--- src/rtl/note_sequencer.sv ---
// Programmable note step sequencer driving a tone generator.
// Optional NOTE_SEQ_LOOP_EN: replay the pattern until stopped.
module note_sequencer #(
    parameter int depth_p     = 8,
    parameter int tick_div_p  = 12_000,
    parameter int gap_ticks_p = 1
) (
    input  logic                       clk_i,
    input  logic                       reset_ni,
    input  logic                       wr_v_i,
    output logic                       wr_ready_o,
    input  logic [$clog2(depth_p)-1:0] wr_addr_i,
    input  logic [27:0]                wr_data_i,
    input  logic                       start_i,
    input  logic                       stop_i,
    output logic [15:0]                freq_o,
    output logic [3:0]                 sw_o,
    output logic                       gate_o,
    output logic                       busy_o,
    output logic [$clog2(depth_p)-1:0] step_o,
    output logic                       done_o
);

    localparam int aw_lp = $clog2(depth_p);
    localparam int tw_lp = (tick_div_p > 1) ? $clog2(tick_div_p) : 1;

`ifdef NOTE_SEQ_LOOP_EN
    localparam bit loop_en_lp = 1'b1;
`else
    localparam bit loop_en_lp = 1'b0;
`endif

    typedef enum logic [1:0] {
        IDLE  = 2'd0,
        FETCH = 2'd1,
        NOTE  = 2'd2,
        GAP   = 2'd3
    } state_t;

    state_t state_q, state_d, end_st;

    logic [27:0]      mem_q [depth_p];
    logic [aw_lp-1:0] step_q, step_d;
    logic [tw_lp-1:0] tick_q, tick_d;
    logic [7:0]       dur_q, dur_d;
    logic [15:0]      freq_q, freq_d;
    logic [3:0]       sw_q, sw_d;
    logic             gate_q, gate_d;
    logic             busy_q, busy_d;
    logic             done_q, done_d;
    logic             rdy_q, rdy_d;
    logic             end_evt;

    logic [27:0]      entry;
    logic [7:0]       e_dur;
    logic [3:0]       e_wave;
    logic [15:0]      e_freq;
    logic             tick_last;
    logic             span_done;
    logic             last_step;

    assign entry     = mem_q[step_q];
    assign e_dur     = entry[27:20];
    assign e_wave    = entry[19:16];
    assign e_freq    = entry[15:0];
    assign tick_last = (tick_q == tw_lp'(tick_div_p - 1));
    assign span_done = tick_last && (dur_q == 8'd1);
    assign last_step = (step_q == aw_lp'(depth_p - 1));
    assign end_st    = loop_en_lp ? FETCH : IDLE;

    assign wr_ready_o = rdy_q;
    assign freq_o     = freq_q;
    assign sw_o       = sw_q;
    assign gate_o     = gate_q;
    assign busy_o     = busy_q;
    assign step_o     = step_q;
    assign done_o     = done_q;

    // Pattern RAM: written only while idle, never reset
    always_ff @(posedge clk_i) begin
        if (wr_v_i && rdy_q) begin
            mem_q[wr_addr_i] <= wr_data_i;
        end
    end

    // State, counters and registered outputs
    always_ff @(posedge clk_i or negedge reset_ni) begin
        if (!reset_ni) begin
            state_q <= IDLE;
            step_q  <= '0;
            tick_q  <= '0;
            dur_q   <= '0;
            freq_q  <= '0;
            sw_q    <= '0;
            gate_q  <= 1'b0;
            busy_q  <= 1'b0;
            done_q  <= 1'b0;
            rdy_q   <= 1'b1;
        end else begin
            state_q <= state_d;
            step_q  <= step_d;
            tick_q  <= tick_d;
            dur_q   <= dur_d;
            freq_q  <= freq_d;
            sw_q    <= sw_d;
            gate_q  <= gate_d;
            busy_q  <= busy_d;
            done_q  <= done_d;
            rdy_q   <= rdy_d;
        end
    end

    // Next-state selection and end-of-pattern detection
    always_comb begin
        state_d = state_q;
        end_evt = 1'b0;
        unique case (state_q)
            IDLE: begin
                if (start_i && !stop_i) begin
                    state_d = FETCH;
                end
            end
            FETCH: begin
                if (e_dur == 8'd0) begin
                    state_d = end_st;
                    end_evt = 1'b1;
                end else begin
                    state_d = NOTE;
                end
            end
            NOTE: begin
                if (span_done) begin
                    if (gap_ticks_p != 0) begin
                        state_d = GAP;
                    end else if (last_step) begin
                        state_d = end_st;
                        end_evt = 1'b1;
                    end else begin
                        state_d = FETCH;
                    end
                end
            end
            GAP: begin
                if (span_done) begin
                    if (last_step) begin
                        state_d = end_st;
                        end_evt = 1'b1;
                    end else begin
                        state_d = FETCH;
                    end
                end
            end
            default: state_d = IDLE;
        endcase
        if (stop_i && (state_q != IDLE)) begin
            state_d = IDLE;
            end_evt = 1'b0;
        end
    end

    // Next values of counters, step index and tone outputs
    always_comb begin
        step_d = step_q;
        tick_d = tick_q;
        dur_d  = dur_q;
        freq_d = freq_q;
        sw_d   = sw_q;
        gate_d = gate_q;
        done_d = end_evt;
        busy_d = (state_d != IDLE);
        rdy_d  = (state_d == IDLE);
        unique case (state_q)
            IDLE: begin
                step_d = '0;
            end
            FETCH: begin
                gate_d = 1'b0;
                if (state_d == NOTE) begin
                    freq_d = e_freq;
                    sw_d   = e_wave;
                    gate_d = (e_freq != 16'd0);
                    dur_d  = e_dur;
                    tick_d = '0;
                end
            end
            NOTE, GAP: begin
                tick_d = tick_last ? '0 : tick_q + 1'b1;
                if (tick_last) begin
                    dur_d = dur_q - 8'd1;
                end
                if (span_done) begin
                    gate_d = 1'b0;
                    if (state_d == GAP) begin
                        dur_d = 8'(gap_ticks_p);
                    end
                    if (state_d == FETCH) begin
                        step_d = step_q + 1'b1;
                    end
                end
            end
            default: ;
        endcase
        if (end_evt) begin
            step_d = '0;
        end
        if (state_d == IDLE) begin
            step_d = '0;
            tick_d = '0;
            dur_d  = '0;
            freq_d = '0;
            sw_d   = '0;
            gate_d = 1'b0;
        end
    end

endmodule
--- config.mk ---
export PLATFORM = ihp-sg13g2
export DESIGN_NAME = note_sequencer
export DESIGN_NICKNAME = d
export VERILOG_FILES = /design/src/rtl/note_sequencer.sv
export SDC_FILE = /design/constraint.sdc
export NUM_CORES = 1
export LEC_CHECK = 0
export BUFFER_PORTS_ARGS = -buffer_cell sg13g2_buf_4
export CAP_MARGIN = 25
export CORE_ASPECT_RATIO = 0.9
export CORE_UTILIZATION = 45
export DETAILED_ROUTE_END_ITERATION = 8
export GPL_ROUTABILITY_DRIVEN = 0
export HOLD_SLACK_MARGIN = 0.15
export PLACE_DENSITY = 0.66
export SLEW_MARGIN = 20
export SYNTH_ARGS = -nofsm -noshare
export SYNTH_HDL_FRONTEND = slang
export SYNTH_SLANG_ARGS = --single-unit
--- constraint.sdc ---
create_clock -name clk_i -period 1.7 [get_ports clk_i]
set_input_delay 0.17 -clock clk_i [delete_from_list [all_inputs] [get_ports clk_i]]
set_output_delay 0.17 -clock clk_i [all_outputs]
set_load 0.05 [all_outputs]
Yosys cells after proc, flatten, opt, wreduce, memory -nomap -nowiden
Memories as Yosys holds them, arrays and structs flattened.
Cells that the tools add are included.
Storage, ports and cells
  flip-flop bits (word level): 51
  latch bits: 0
  RAM bits: 224
  memory bits (read-only): 0
  input bits: 36
  memories kept: 1
Memories
  mem_q: depth 8, bits a word 28, rd ports 1, clocked after memory_dff 0, write ports 1, line 42  | logic [27:0] mem_q [depth_p];
Operators by class
  $add $sub $neg: 3
  multiply operators: 0
  divide/modulo/power cells: 0
  magnitude comparators: 0
  eq/ne operators: 13
  shift-type cells: 0
  muxes and demuxes: 39
  bitwise logic cells: 0
  reduce and logical (&&, ||, !) cells: 20
Operator list (number)
  two-way mux 16 bit: 3
  two-way mux 14 bit: 3
  two-way mux 8 bit: 5
  case mux 14 bit (2 select lines): 1
  case mux 8 bit (2 select lines): 1
  nonzero test 16 bit: 1
  adder 14 x 1 -> 14 bit, second input constant: 1
  equality test 14 bit, second input constant: 1
  two-way mux 3 bit: 4
  two-way mux 4 bit: 3
  two-way mux 1 bit: 10
  two-way mux 2 bit: 5
  equality test 2 bit, second input constant: 4
  equality test 8 x 1 -> 1 bit, second input constant: 1
  zero test 8 bit: 1
  != test 4 bit, second input constant: 2
  case mux 2 bit (4 select lines): 1
  nonzero test 2 bit: 4
  subtractor 8 x 1 -> 8 bit, second input constant: 1
  != test 3 bit, second input constant: 2
  case mux 3 bit (2 select lines): 1
  AND reduction 2 bit: 3
  equality test 2 x 1 -> 1 bit, second input constant: 2
  logical AND 1 bit: 4
  9 further kinds: 11

Longest topological paths before layout
Gate-level depths: netlist of run 1.
  depth after elaboration: 11
  depth in mapped cells: 11

Least setup slack after synthesis of run 1
OpenSTA, ideal clock, no wires.
  path type: reg2reg
  start point: reg step_q[2] (netlist: step_o[2])
  end point: reg freq_q[0] (netlist: freq_o[0])
  library setup time: 0.121 ns
  arrival: 1.628 ns
  required time: 1.579 ns
  path slack: -0.049 ns
  cell stages (with the launch flop): 12
  period minus slack after synthesis: 1.749 ns
  path through: dfrbpq_1 -> buf_4 -> buf_4 -> mux4_1 -> mux2_1 -> nor4_2 -> a21o_2 -> buf_8 -> and3_2 -> buf_8 -> buf_16 -> a21oi_2
On the way
  longest elaborated chain between the ends: 8
  elaborated cells between the ends (all ways): 16
  classes of those cells: eq/ne: 2; mux: 8; reduce/logical: 5; memory: 1
Ends and longest elaborated chain
  from (decl): line 43  | logic [aw_lp-1:0] step_q, step_d;
  from (signal assigned): line 101  | step_q <= step_d;
  memory read (8 x 28 bit) or equality test 3 bit (tied branches)
  zero test 8 bit or two-way mux 1 bit (tied branches): line 124, 145
  two-way mux 2 bit, on equally long branches: line 124, 144
  case mux 2 bit (4 select lines): line 117  | unique case (state_q)
  two-way mux 2 bit: line 155  | if (stop_i && (state_q != IDLE)) begin
  equality test 2 bit or zero test 2 bit (tied branches): line 178, 206
  nonzero test 2 bit (no line)
  AND reduction 2 bit (no line)
  to (signal assigned): line 104  | freq_q <= freq_d;
  to (decl): line 46  | logic [15:0] freq_q, freq_d;
Several ways; a longest one is shown, not always the timed one. The select of a mux whose other input is x is not followed.
A chain may end at the register's enable or synchronous reset.

Worst setup path in the final report of run 1
  start point: reg step_q[0] (netlist: step_o[0])
  end point: reg gate_q (netlist: gate_o)
On the way
  longest elaborated chain between the ends: 9
  elaborated cells between the ends (all ways): 17
  classes of those cells: eq/ne: 3; mux: 8; reduce/logical: 5; memory: 1
Ends and longest elaborated chain
  memory read (8 x 28 bit) or equality test 3 bit (tied branches)
  zero test 8 bit or two-way mux 1 bit (tied branches): line 124, 145
  two-way mux 2 bit, on equally long branches: line 124, 144
  case mux 2 bit (4 select lines): line 117
  two-way mux 2 bit: line 155
  equality test 2 bit: line 178  | if (state_d == NOTE) begin
  two-way mux 1 bit: line 178
  case mux 1 bit (2 select lines): line 172  | unique case (state_q)
  two-way mux 1 bit: line 206  | if (state_d == IDLE) begin
  to (signal assigned): line 106  | gate_q <= gate_d;
  to (decl): line 48  | logic gate_q, gate_d;
Several ways; a longest one is shown, not always the timed one.

==> impl_metrics.toml, run 1 <==
[cells_and_area]
layout_common_cells = "mux2_1, dfrbpq_1, tiehi, buf_4, nand2_1"
nets = 1395
fin_cells = 1363
syn2layout_area_growth_pct = 22.5
final_area_sq_um = 29200
antenna_cells = 0
drive_above_1_share_pct = 13.9
layout_commonest_cell = "mux2_1"
fill_cells = 2586

[outcome]
status = "finished, final reports clean"

[timing]
worst_pin_slew_ns = 0.491
clock.fmax_mhz = 608
hold_viol_final = 0
layout_min_cycle_time_ns = 1.64
finalSetupViolCount = 0
setup_slack_ns = 0.0559
period_share_pct = 96.7
report.final.slew_viol_count = 0
slew_headroom_pct = 80.4
drv_fanout = 0
rsz0062_at_grt = "true"
fin_hold_ws_ns = 0.212
fin_skew_ns = 0.00761

[logic_synthesis]
yosysSeqAreaShare_pct = 56.5
netlist_area_sq_um = 23800
synth-seq-cells = 275
avgSynthCellArea_sq_um = 24.6
netlist_top_cells_area = "dfrbpq_1, mux2_1, mux4_1, nand2_1, buf_1"
yosysWarnings = 1
yosysUniqueCellTypes = 35
synthCells = 971
yosys.area.top_type = "dfrbpq_1"
post-synth-top-area-fraction_pct = 56.5
ys.flop_type = "dfrbpq_1"

[placement]
dpl_cell_area_sq_um = 26500
hpwl_microns = 30100
placed_cells = 1276
preCtsSetupSlack_ns = -0.141
portBuffers = 62

[critical_path]
end_kind = "flip-flop"
cp.required_ns = 1.89
cp_max_fo = 8
worst-setup-path-type = "flip-flop to flip-flop"
cp_slowest_cell = "dfrbpq_2"
cp_common_cell = "buf_2"
critPathArrivalTime_ns = 1.83
startpoint_type = "flip-flop"
path_cells = "buf_2, buf_2, mux2_1, mux4_1, nor4_1, nand4_1, nand2_1, o21ai_1"
crit_path_max_incr_delay_ns = 0.22

[floorplanning]
chipHeight_microns = 253
initial_utilization_pct = 45.7
fp.dieArea_sq_um = 70300
num_io_pins = 63
fp.coreArea_sq_um = 52100
num_rows = 57
tapCellCount = 0
die_w_microns = 278

[clock_tree]
cts_tree = "built"
cts.htree.levels = 3
numCtsBuffers = 44
cts.reportedPaths.clkPinSlew_ns = 0.03
clk_latency_ns = 0.31
cts-root-buf = "buf_8"
clockBufferDepth = 3
clock_sinks = 275

[job]
drv_cap = 0

[global_routing]
grt_use_total_pct = 7.69
first_global_vias = 9117
grt_max_degree = 9
grt_pass1_wl_microns = 63700
grt_antenna_before_repair = 0
grt-ovfl-total = 0

[drt]
wl_metal2_microns = 21100
firstDrtPassIters = 4
routed_wl_microns = 41100
wire_per_inst_microns = 30.2
dr.first_iter.drc_count = 286
wl_metal3_microns = 19800
vias_per_cell = 5.92
drtAntennaViolNets = 0
drc = 0
vias = 8064
metal4WireLength_microns = 190

[min_path]
hold_path.class = "input port to flip-flop"

[pwr]
vdd_ir_drop_max_mv = 12.3
power_density_nw_per_um2 = 703
leakage_nw = 1660
==> worst max-delay path: cells and delay by family (launching register included) <==
| kind | cells | cell delay (ns) |
|---|---|---|
| DFF | 1 | 0.22 |
| muxes | 2 | 0.40 |
| AOI/OAI and AO/OA | 1 | 0.05 |
| buffers and inverters | 2 | 0.34 |
| and+or+nand+nor | 3 | 0.51 |
==> per-stage QoR <==
stage | TNS (ns) | power [W] | util (%)
after CTS | 0 | 0.0206 | 55.8
after floorplan | 0 | 0.0139 | -
final | 0 | 0.0205 | 56.0
after global placement | 0 | 0.0146 | 50.8
after detailed placement | -0.141 | 0.0147 | 50.8
after global routing | -0.0468 | 0.0212 | 56.0
==> path summary, 6_finish.rpt <==
path,start,end,slack [ns],cells past startpoint
setup / recovery,step_o[0],gate_o,0.06,8
hold / removal,start_i,state_q[0],0.21,5
setup reg to reg,step_o[0],gate_o,0.06,8
hold reg to reg,freq_o[7],freq_o[7],0.30,2
max in group asynchronous,reset_ni,freq_o[15],0.75,4
min in group asynchronous,reset_ni,tick_q[12],0.46,2
==> cells by family after synthesis <==
group	after synthesis	synth area share [%]
AOI/OAI and AO/OA	73	3.24
DFF	275	56.5
other	1	0.0304
buffers and inverters	106	4.32
muxes	336	28.9
and+or+nand+nor	167	6.18
xor gates and xnor gates	13	0.792
==> per-layer routing <==
metal	global-route usage, %	part of all wire (%)	up-vias
Metal1	-	-	4306
Metal2	17.5	51	3715
Metal3	13.5	48	41
Metal4	0.00607	0.46	2
Metal5	0	0.012	-
==> synth_stat cells, types with 13 or more instances <==
master	instances
nand2_1	67
mux4_1	40
mux2_1	296
buf_1	65
a21oi_1	29
nor3_1	13
buf_2	13
dfrbpq_1	275
nor2_1	25
o21ai_1	20
==> state kept, by name (all words and copies together), names as in the netlist <==
name        cells
mem_q         224
freq_o         16
tick_q         14
dur_q           8
sw_o            4
step_o          3
state_q         2
busy_o          1
done_o          1
gate_o          1
wr_ready_o      1
==> cell type report <==
cell class                 count  area [sq um]  area share (%)
sequential                   275         13500            46.1
timing repair buffer         215          2620            8.96
clock buffer                  50          2070            7.09
tie                          224          1630            5.57
inverter                      10          54.4           0.186
multi-input combinational    589          9360            32.1
==> power by group <==
group | total (W) | switching (W) | internal [W]
clock | 0.00582 | 0.00194 | 0.00388
sequential | 0.0117 | 0.000624 | 0.0111
combinational | 0.00303 | 0.00114 | 0.00188
total | 0.0205 | 0.00371 | 0.0168
==> timing repair <==
item,CTS,global route
hold buffers,30,0
hold endpoints to repair,233,0
setup endpoints to repair,8,29
setup buffers,2,5
resized for setup,6,4
pin swaps,1,2
(Power assumes the default switching activity.)
==> run 2: changes to the inputs <==
- CTS_CLUSTER_DIAMETER: unset -> 30
- clock period: 1.7 -> 1.8 ns (I/O delays scaled with it)
==> run 2 against run 1 <==
Net effect:
- the flow now finishes with violations (max-fanout violations)
- fmax shrank 3.1%
- highest routed layer is now Metal4
- count of clock-buffer cells in the layout grew 58
- die area is the same
- cell count grew 6.2%
- non-clock buffer count shrank 16
- sequential share of layout area shrank 4.0 points
- critical endpoint is now dur_q[7]
==> impl_metrics.toml, run 2 (synthesis gave the netlist of run 1 again) <==
[global_routing]
grtUsagemetal4_pct = 0.0729
grt_max_degree = 17
metal3_usage_pct = 13.7
grt_antenna_before_repair = 0
grt_pass1_wl_microns = 66100
grt_use_total_pct = 8.00
metal2_usage_pct = 18.7
grt-ovfl-total = 0
grt.busiest_layer = "Metal2"
first_global_vias = 9202

[timing]
finalSetupViolCount = 0
rsz0062_at_grt = "false"
report.final.slew_viol_count = 0
period_share_pct = 94.3
fin_skew_ns = 0.00655
worst_pin_slew_ns = 0.456
clock.fmax_mhz = 589
drv_fanout = 1
layout_min_cycle_time_ns = 1.70
slew_headroom_pct = 81.8
hold_viol_final = 0
tns_ns = 0
fin_hold_ws_ns = 0.198

[cells_and_area]
top_register = "mem_q"
antenna_cells = 0
syn2layout_area_growth_pct = 34.0
drive_above_1_share_pct = 17.5
nets = 1431
layout_commonest_cell = "mux2_1"
largest_register_ffs = 224
layout_common_cells = "mux2_1, dfrbpq_1, tiehi, buf_16, nand2_1"

[clock_tree]
cts.htree.levels = 4
numCtsBuffers = 96
cts-root-buf = "buf_8"
cts.reportedPaths.clkPinSlew_ns = 0.02
clk_latency_ns = 0.39
clockBufferDepth = 3
cts_tree = "built"
clock_sinks = 275

[drt]
drtAntennaViolNets = 0
drc = 0
firstDrtPassIters = 4
vias = 8306
dr.first_iter.drc_count = 334
vias_per_cell = 5.74
wire_per_inst_microns = 29.2
routed_wl_microns = 42300

[floorplanning]
num_rows = 57
num_io_pins = 63
die_w_microns = 278
tapCellCount = 0
initial_utilization_pct = 45.7
fp.coreArea_sq_um = 52100
chipHeight_microns = 253
fp.dieArea_sq_um = 70300

[outcome]
status = "finished, violations left"
violations = "max-fanout violations"

[job]
drv_cap = 0

[placement]
portBuffers = 62
hpwl_microns = 30400

[critical_path]
crit_start = "step_o[2]"
path_cells = "buf_4, mux4_1, mux2_1, nor4_2, a21o_2, and3_2, buf_8, buf_8, o21ai_1"
crit_buf_inv = 3
cp_slowest_cell = "mux4_1"
cp_max_fo = 8
crit_path_max_incr_delay_ns = 0.23
startpoint_type = "flip-flop"
crit_family = "multiplexers"
worst-setup-path-type = "flip-flop to flip-flop"
r2r_start = "step_o[2]"
end_kind = "flip-flop"
cp.required_ns = 2.06
cp_common_cell = "buf_8"
critPathArrivalTime_ns = 1.96

[pwr]
p_int_w = 0.0205
swShare_pct = 18.1
seqPwrFrac_pct = 44.2
power.total_w = 0.0250
clock_power_share_pct = 44.6
vdd_ir_drop_max_mv = 6.89
leakage_nw = 1560
power_density_nw_per_um2 = 783
switchingPower_w = 0.00453
p_comb_share_pct = 11.2

[min_path]
min_from = "wr_addr_i[2]"
hold_path.class = "input port to flip-flop"
==> run 2: changes by cell type in the layout (fill, tap and decap cells not counted), moves of 5 or more <==
| cell | delta |
|---|---|
| buf_16 | +55 |
| inv_2 | +14 |
| inv_4 | +5 |
| inv_1 | +24 |
| buf_1 | -7 |
| buf_2 | -9 |
| buf_4 | -5 |
| buf_8 | +7 |
==> run 2: power groups by stage <==
stage	clock [W]	combinational [W]	sequential (W)
2_1_floorplan	0	0.00217	0.0109
3_3_place_gp	0	0.00267	0.0111
3_5_place_dp	0	0.00272	0.0111
4_1_cts	0.0112	0.00280	0.0111
5_1_grt	0.0116	0.00304	0.0112
6_report	0.0112	0.00279	0.0111
==> run 2: final timing paths <==
kind | depth (start not counted) | endpoint | slack (ns)
max | 9 | dur_q[7] | 0.10
min | 5 | mem_q[4][4] | 0.20
max reg2reg | 9 | dur_q[7] | 0.10
min reg2reg | 2 | tick_q[11] | 0.30
max in group asynchronous | 4 | freq_o[3] | 0.85
min in group asynchronous | 2 | sw_o[3] | 0.40
==> run 2: area by class of cell <==
type | count | area, sq um
fillers | 2421 | 20200
flip-flops and latches | 275 | 13500
multi-input cells | 589 | 9340
clock buffers | 108 | 4640
repair buffers | 199 | 2520
tie cells | 224 | 1630
clock inverters | 43 | 287
inverters | 10 | 54.4
==> run 2: metrics by stage <==
| stage | util, % | instance area, sq um | std cells | setup slack, ns |
|---|---|---|---|---|
| global placement | 50.8 | 26500 | 1265 | 0.0370 |
| detailed placement | 50.8 | 26500 | 1265 | 0.0148 |
| global route | 61.3 | 31900 | 1448 | 0.00678 |
| CTS | 61.2 | 31900 | 1447 | 0.0391 |
| floorplan | - | 25500 | 1194 | 0.0508 |
| finish | 61.3 | 31900 | 1448 | 0.103 |
==> run 2: repair_timing <==
item                                    in CTS  in global routing
resized for setup                            0                  4
setup buffers                                0                  1
endpoints found under the setup margin       0                  3
endpoints found under the hold margin      234                  0
hold buffers                                31                  0
==> run 2: worst register-to-register path, stage by stage, from the launching register on <==
cell and delay, ns:
dfrbpq_1 0.21, buf_4 0.15, mux4_1 0.23, mux2_1 0.17
nor4_2 0.20, a21o_2 0.19, and3_2 0.18, buf_8 0.10
buf_8 0.08, o21ai_1 0.06
==> run 2: metal layers <==
metal | vias to the layer above | wire [microns]
Metal3 | 82 | 19700
Metal5 | - | 0
Metal2 | 3786 | 21900
Metal1 | 4438 | -
Metal4 | 0 | 676
==> run 3: changes to the inputs <==
- BUFFER_PORTS_ARGS: -buffer_cell sg13g2_buf_4 -> -buffer_cell sg13g2_buf_2
- CAP_MARGIN: 25 -> 10
- CTS_CLUSTER_SIZE: unset -> 6
==> run 3 against run 2 <==
Net effect:
- the run still ends with max-fanout violations unresolved
- non-clock buffer count rose by 13
- critical endpoint is now dur_q[1]
- sequential power barely moved
- combinational power decreased by 1%
- final area shrank 1.0%
- flip-flop and latch count unchanged
- count of clock-buffer cells in the layout down 2
- routed wire length rose by 0.63%
==> impl_metrics.toml, run 3 (synthesis gave the netlist of run 1 again) <==
[drt]
vias_per_cell = 5.74
routed_wl_microns = 42600
wire_per_inst_microns = 29.1
firstDrtPassIters = 4
vias = 8393
drc = 0
drtAntennaViolNets = 0
dr.first_iter.drc_count = 305

[global_routing]
grt_max_degree = 17
grt-ovfl-total = 0
first_global_vias = 9288
grt.busiest_layer = "Metal2"
metal2_usage_pct = 18.6
grtUsagemetal4_pct = 0
metal3_usage_pct = 14.0
grt_antenna_before_repair = 0
grt_use_total_pct = 8.07
grt_pass1_wl_microns = 66200

[timing]
tns_ns = 0
clock.fmax_mhz = 581
rsz0062_at_grt = "false"
finalSetupViolCount = 0
worst_pin_slew_ns = 0.442
drv_fanout = 1
report.final.slew_viol_count = 0
fin_skew_ns = 0.0136
period_share_pct = 95.6
hold_viol_final = 0
slew_headroom_pct = 82.4
fin_hold_ws_ns = 0.234
layout_min_cycle_time_ns = 1.72

[floorplanning]
chipHeight_microns = 253
fp.dieArea_sq_um = 70300
fp.coreArea_sq_um = 52100
num_rows = 57
num_io_pins = 63
tapCellCount = 0
initial_utilization_pct = 45.7
die_w_microns = 278

[pwr]
vdd_ir_drop_max_mv = 10.9
seqPwrFrac_pct = 44.5
switchingPower_w = 0.00451
clock_power_share_pct = 44.5
power_density_nw_per_um2 = 787
leakage_nw = 1570
p_int_w = 0.0204
swShare_pct = 18.1
p_comb_share_pct = 11.1

[clock_tree]
clockBufferDepth = 3
cts-root-buf = "buf_8"
numCtsBuffers = 96
clk_latency_ns = 0.40
cts_tree = "built"
cts.reportedPaths.clkPinSlew_ns = 0.02
cts.htree.levels = 4
clock_sinks = 275

[critical_path]
rrSetupSlack_ns = 0.08
critPathArrivalTime_ns = 1.99
cp_max_fo = 6
cp.required_ns = 2.07
r2r_start = "step_o[0]"
reg2reg_depth = 9
worst-setup-path-type = "flip-flop to flip-flop"
crit_start = "step_o[0]"
reg2reg_to = "dur_q[1]"
end_kind = "flip-flop"
startpoint_type = "flip-flop"

[cells_and_area]
fin_cells = 1461
syn2layout_area_growth_pct = 32.6
layout_commonest_cell = "mux2_1"
nets = 1444
largest_register_ffs = 224
fin_util_pct = 60.7
layout_common_cells = "mux2_1, dfrbpq_1, tiehi, buf_16, buf_2"
top_register = "mem_q"
drive_above_1_share_pct = 17.4
antenna_cells = 0

[min_path]
min_to = "step_o[1]"
hold_depth = 7
hold_path.class = "input port to flip-flop"
min_from = "start_i"

[placement]
placed_cells = 1274
portBuffers = 62
hpwl_microns = 30300

[outcome]
violations = "max-fanout violations"
status = "finished, violations left"

[job]
drv_cap = 0
[run 3: cell count changes in the layout (fill, tap and decap cells not counted), sizes merged]
cell	before	now
buf	276	285
dlygate4sd3	31	33
inv	53	55
[run 3: worst max-delay path by stage]
stage                       endpoint  slack [ns]
after floorplan            freq_o[0]        0.05
after global placement        gate_o       -0.04
after detailed placement    dur_q[1]       -0.02
after CTS                   dur_q[1]        0.04
after global routing      state_q[0]       0.003
final                       dur_q[1]        0.08
[run 3: power groups by stage]
stage | Combinational, W | Sequential (W) | Clock, W
after global routing | 0.00298 | 0.0112 | 0.0114
after CTS | 0.00275 | 0.0111 | 0.0111
final | 0.00275 | 0.0111 | 0.0111
after floorplan | 0.00217 | 0.0109 | 0
after detailed placement | 0.00267 | 0.0111 | 0
after global placement | 0.00263 | 0.0111 | 0
[run 3: layer usage]
layer | vias to the layer above | wire length (microns) | share of wire, %
Metal1 | 4458 | - | -
Metal2 | 3847 | 22100 | 52
Metal3 | 88 | 20000 | 47
Metal4 | 0 | 402 | 0.94
Metal5 | - | 0 | 0
[run 3: stage by stage]
| stage | cell area [sq um] | total power (W) | worst slack (ns) |
|---|---|---|---|
| 5_1_grt | 31600 | 0.0256 | 0.00321 |
| 3_3_place_gp | 26200 | 0.0137 | -0.0446 |
| 4_1_cts | 31600 | 0.0249 | 0.0425 |
| 3_5_place_dp | 26200 | 0.0138 | -0.0177 |
| 2_1_floorplan | 25500 | 0.0131 | 0.0508 |
| 6_report | 31600 | 0.0249 | 0.0787 |
[run 3: cell type report]
class                           count  area, sq um
Tie cell                          224         1630
Inverter                           10         54.4
Sequential cell                   275        13500
Fill cell                        2443        20500
Timing Repair Buffer              212         2260
Clock buffer                      106         4590
Multi-Input combinational cell    589         9330
Clock inverter                     45          287
[run 3: critical path, stage by stage (launching register included)]
cell and delay, ns:
dfrbpq_2 0.24, buf_4 0.16, mux4_1 0.24, mux2_1 0.15, nor4_2 0.19, a21o_2 0.18, and3_2 0.18, buf_8 0.09
buf_2 0.10, o21ai_1 0.08
[run 3: repair_timing]
| item | 4_1_cts | 5_1_grt |
|---|---|---|
| hold buffers | 33 | 0 |
| pin swaps | 0 | 2 |
| hold endpoints to repair | 234 | 0 |
| setup buffers | 0 | 3 |
| resized for setup | 2 | 2 |
| endpoints found under the setup margin | 21 | 15 |
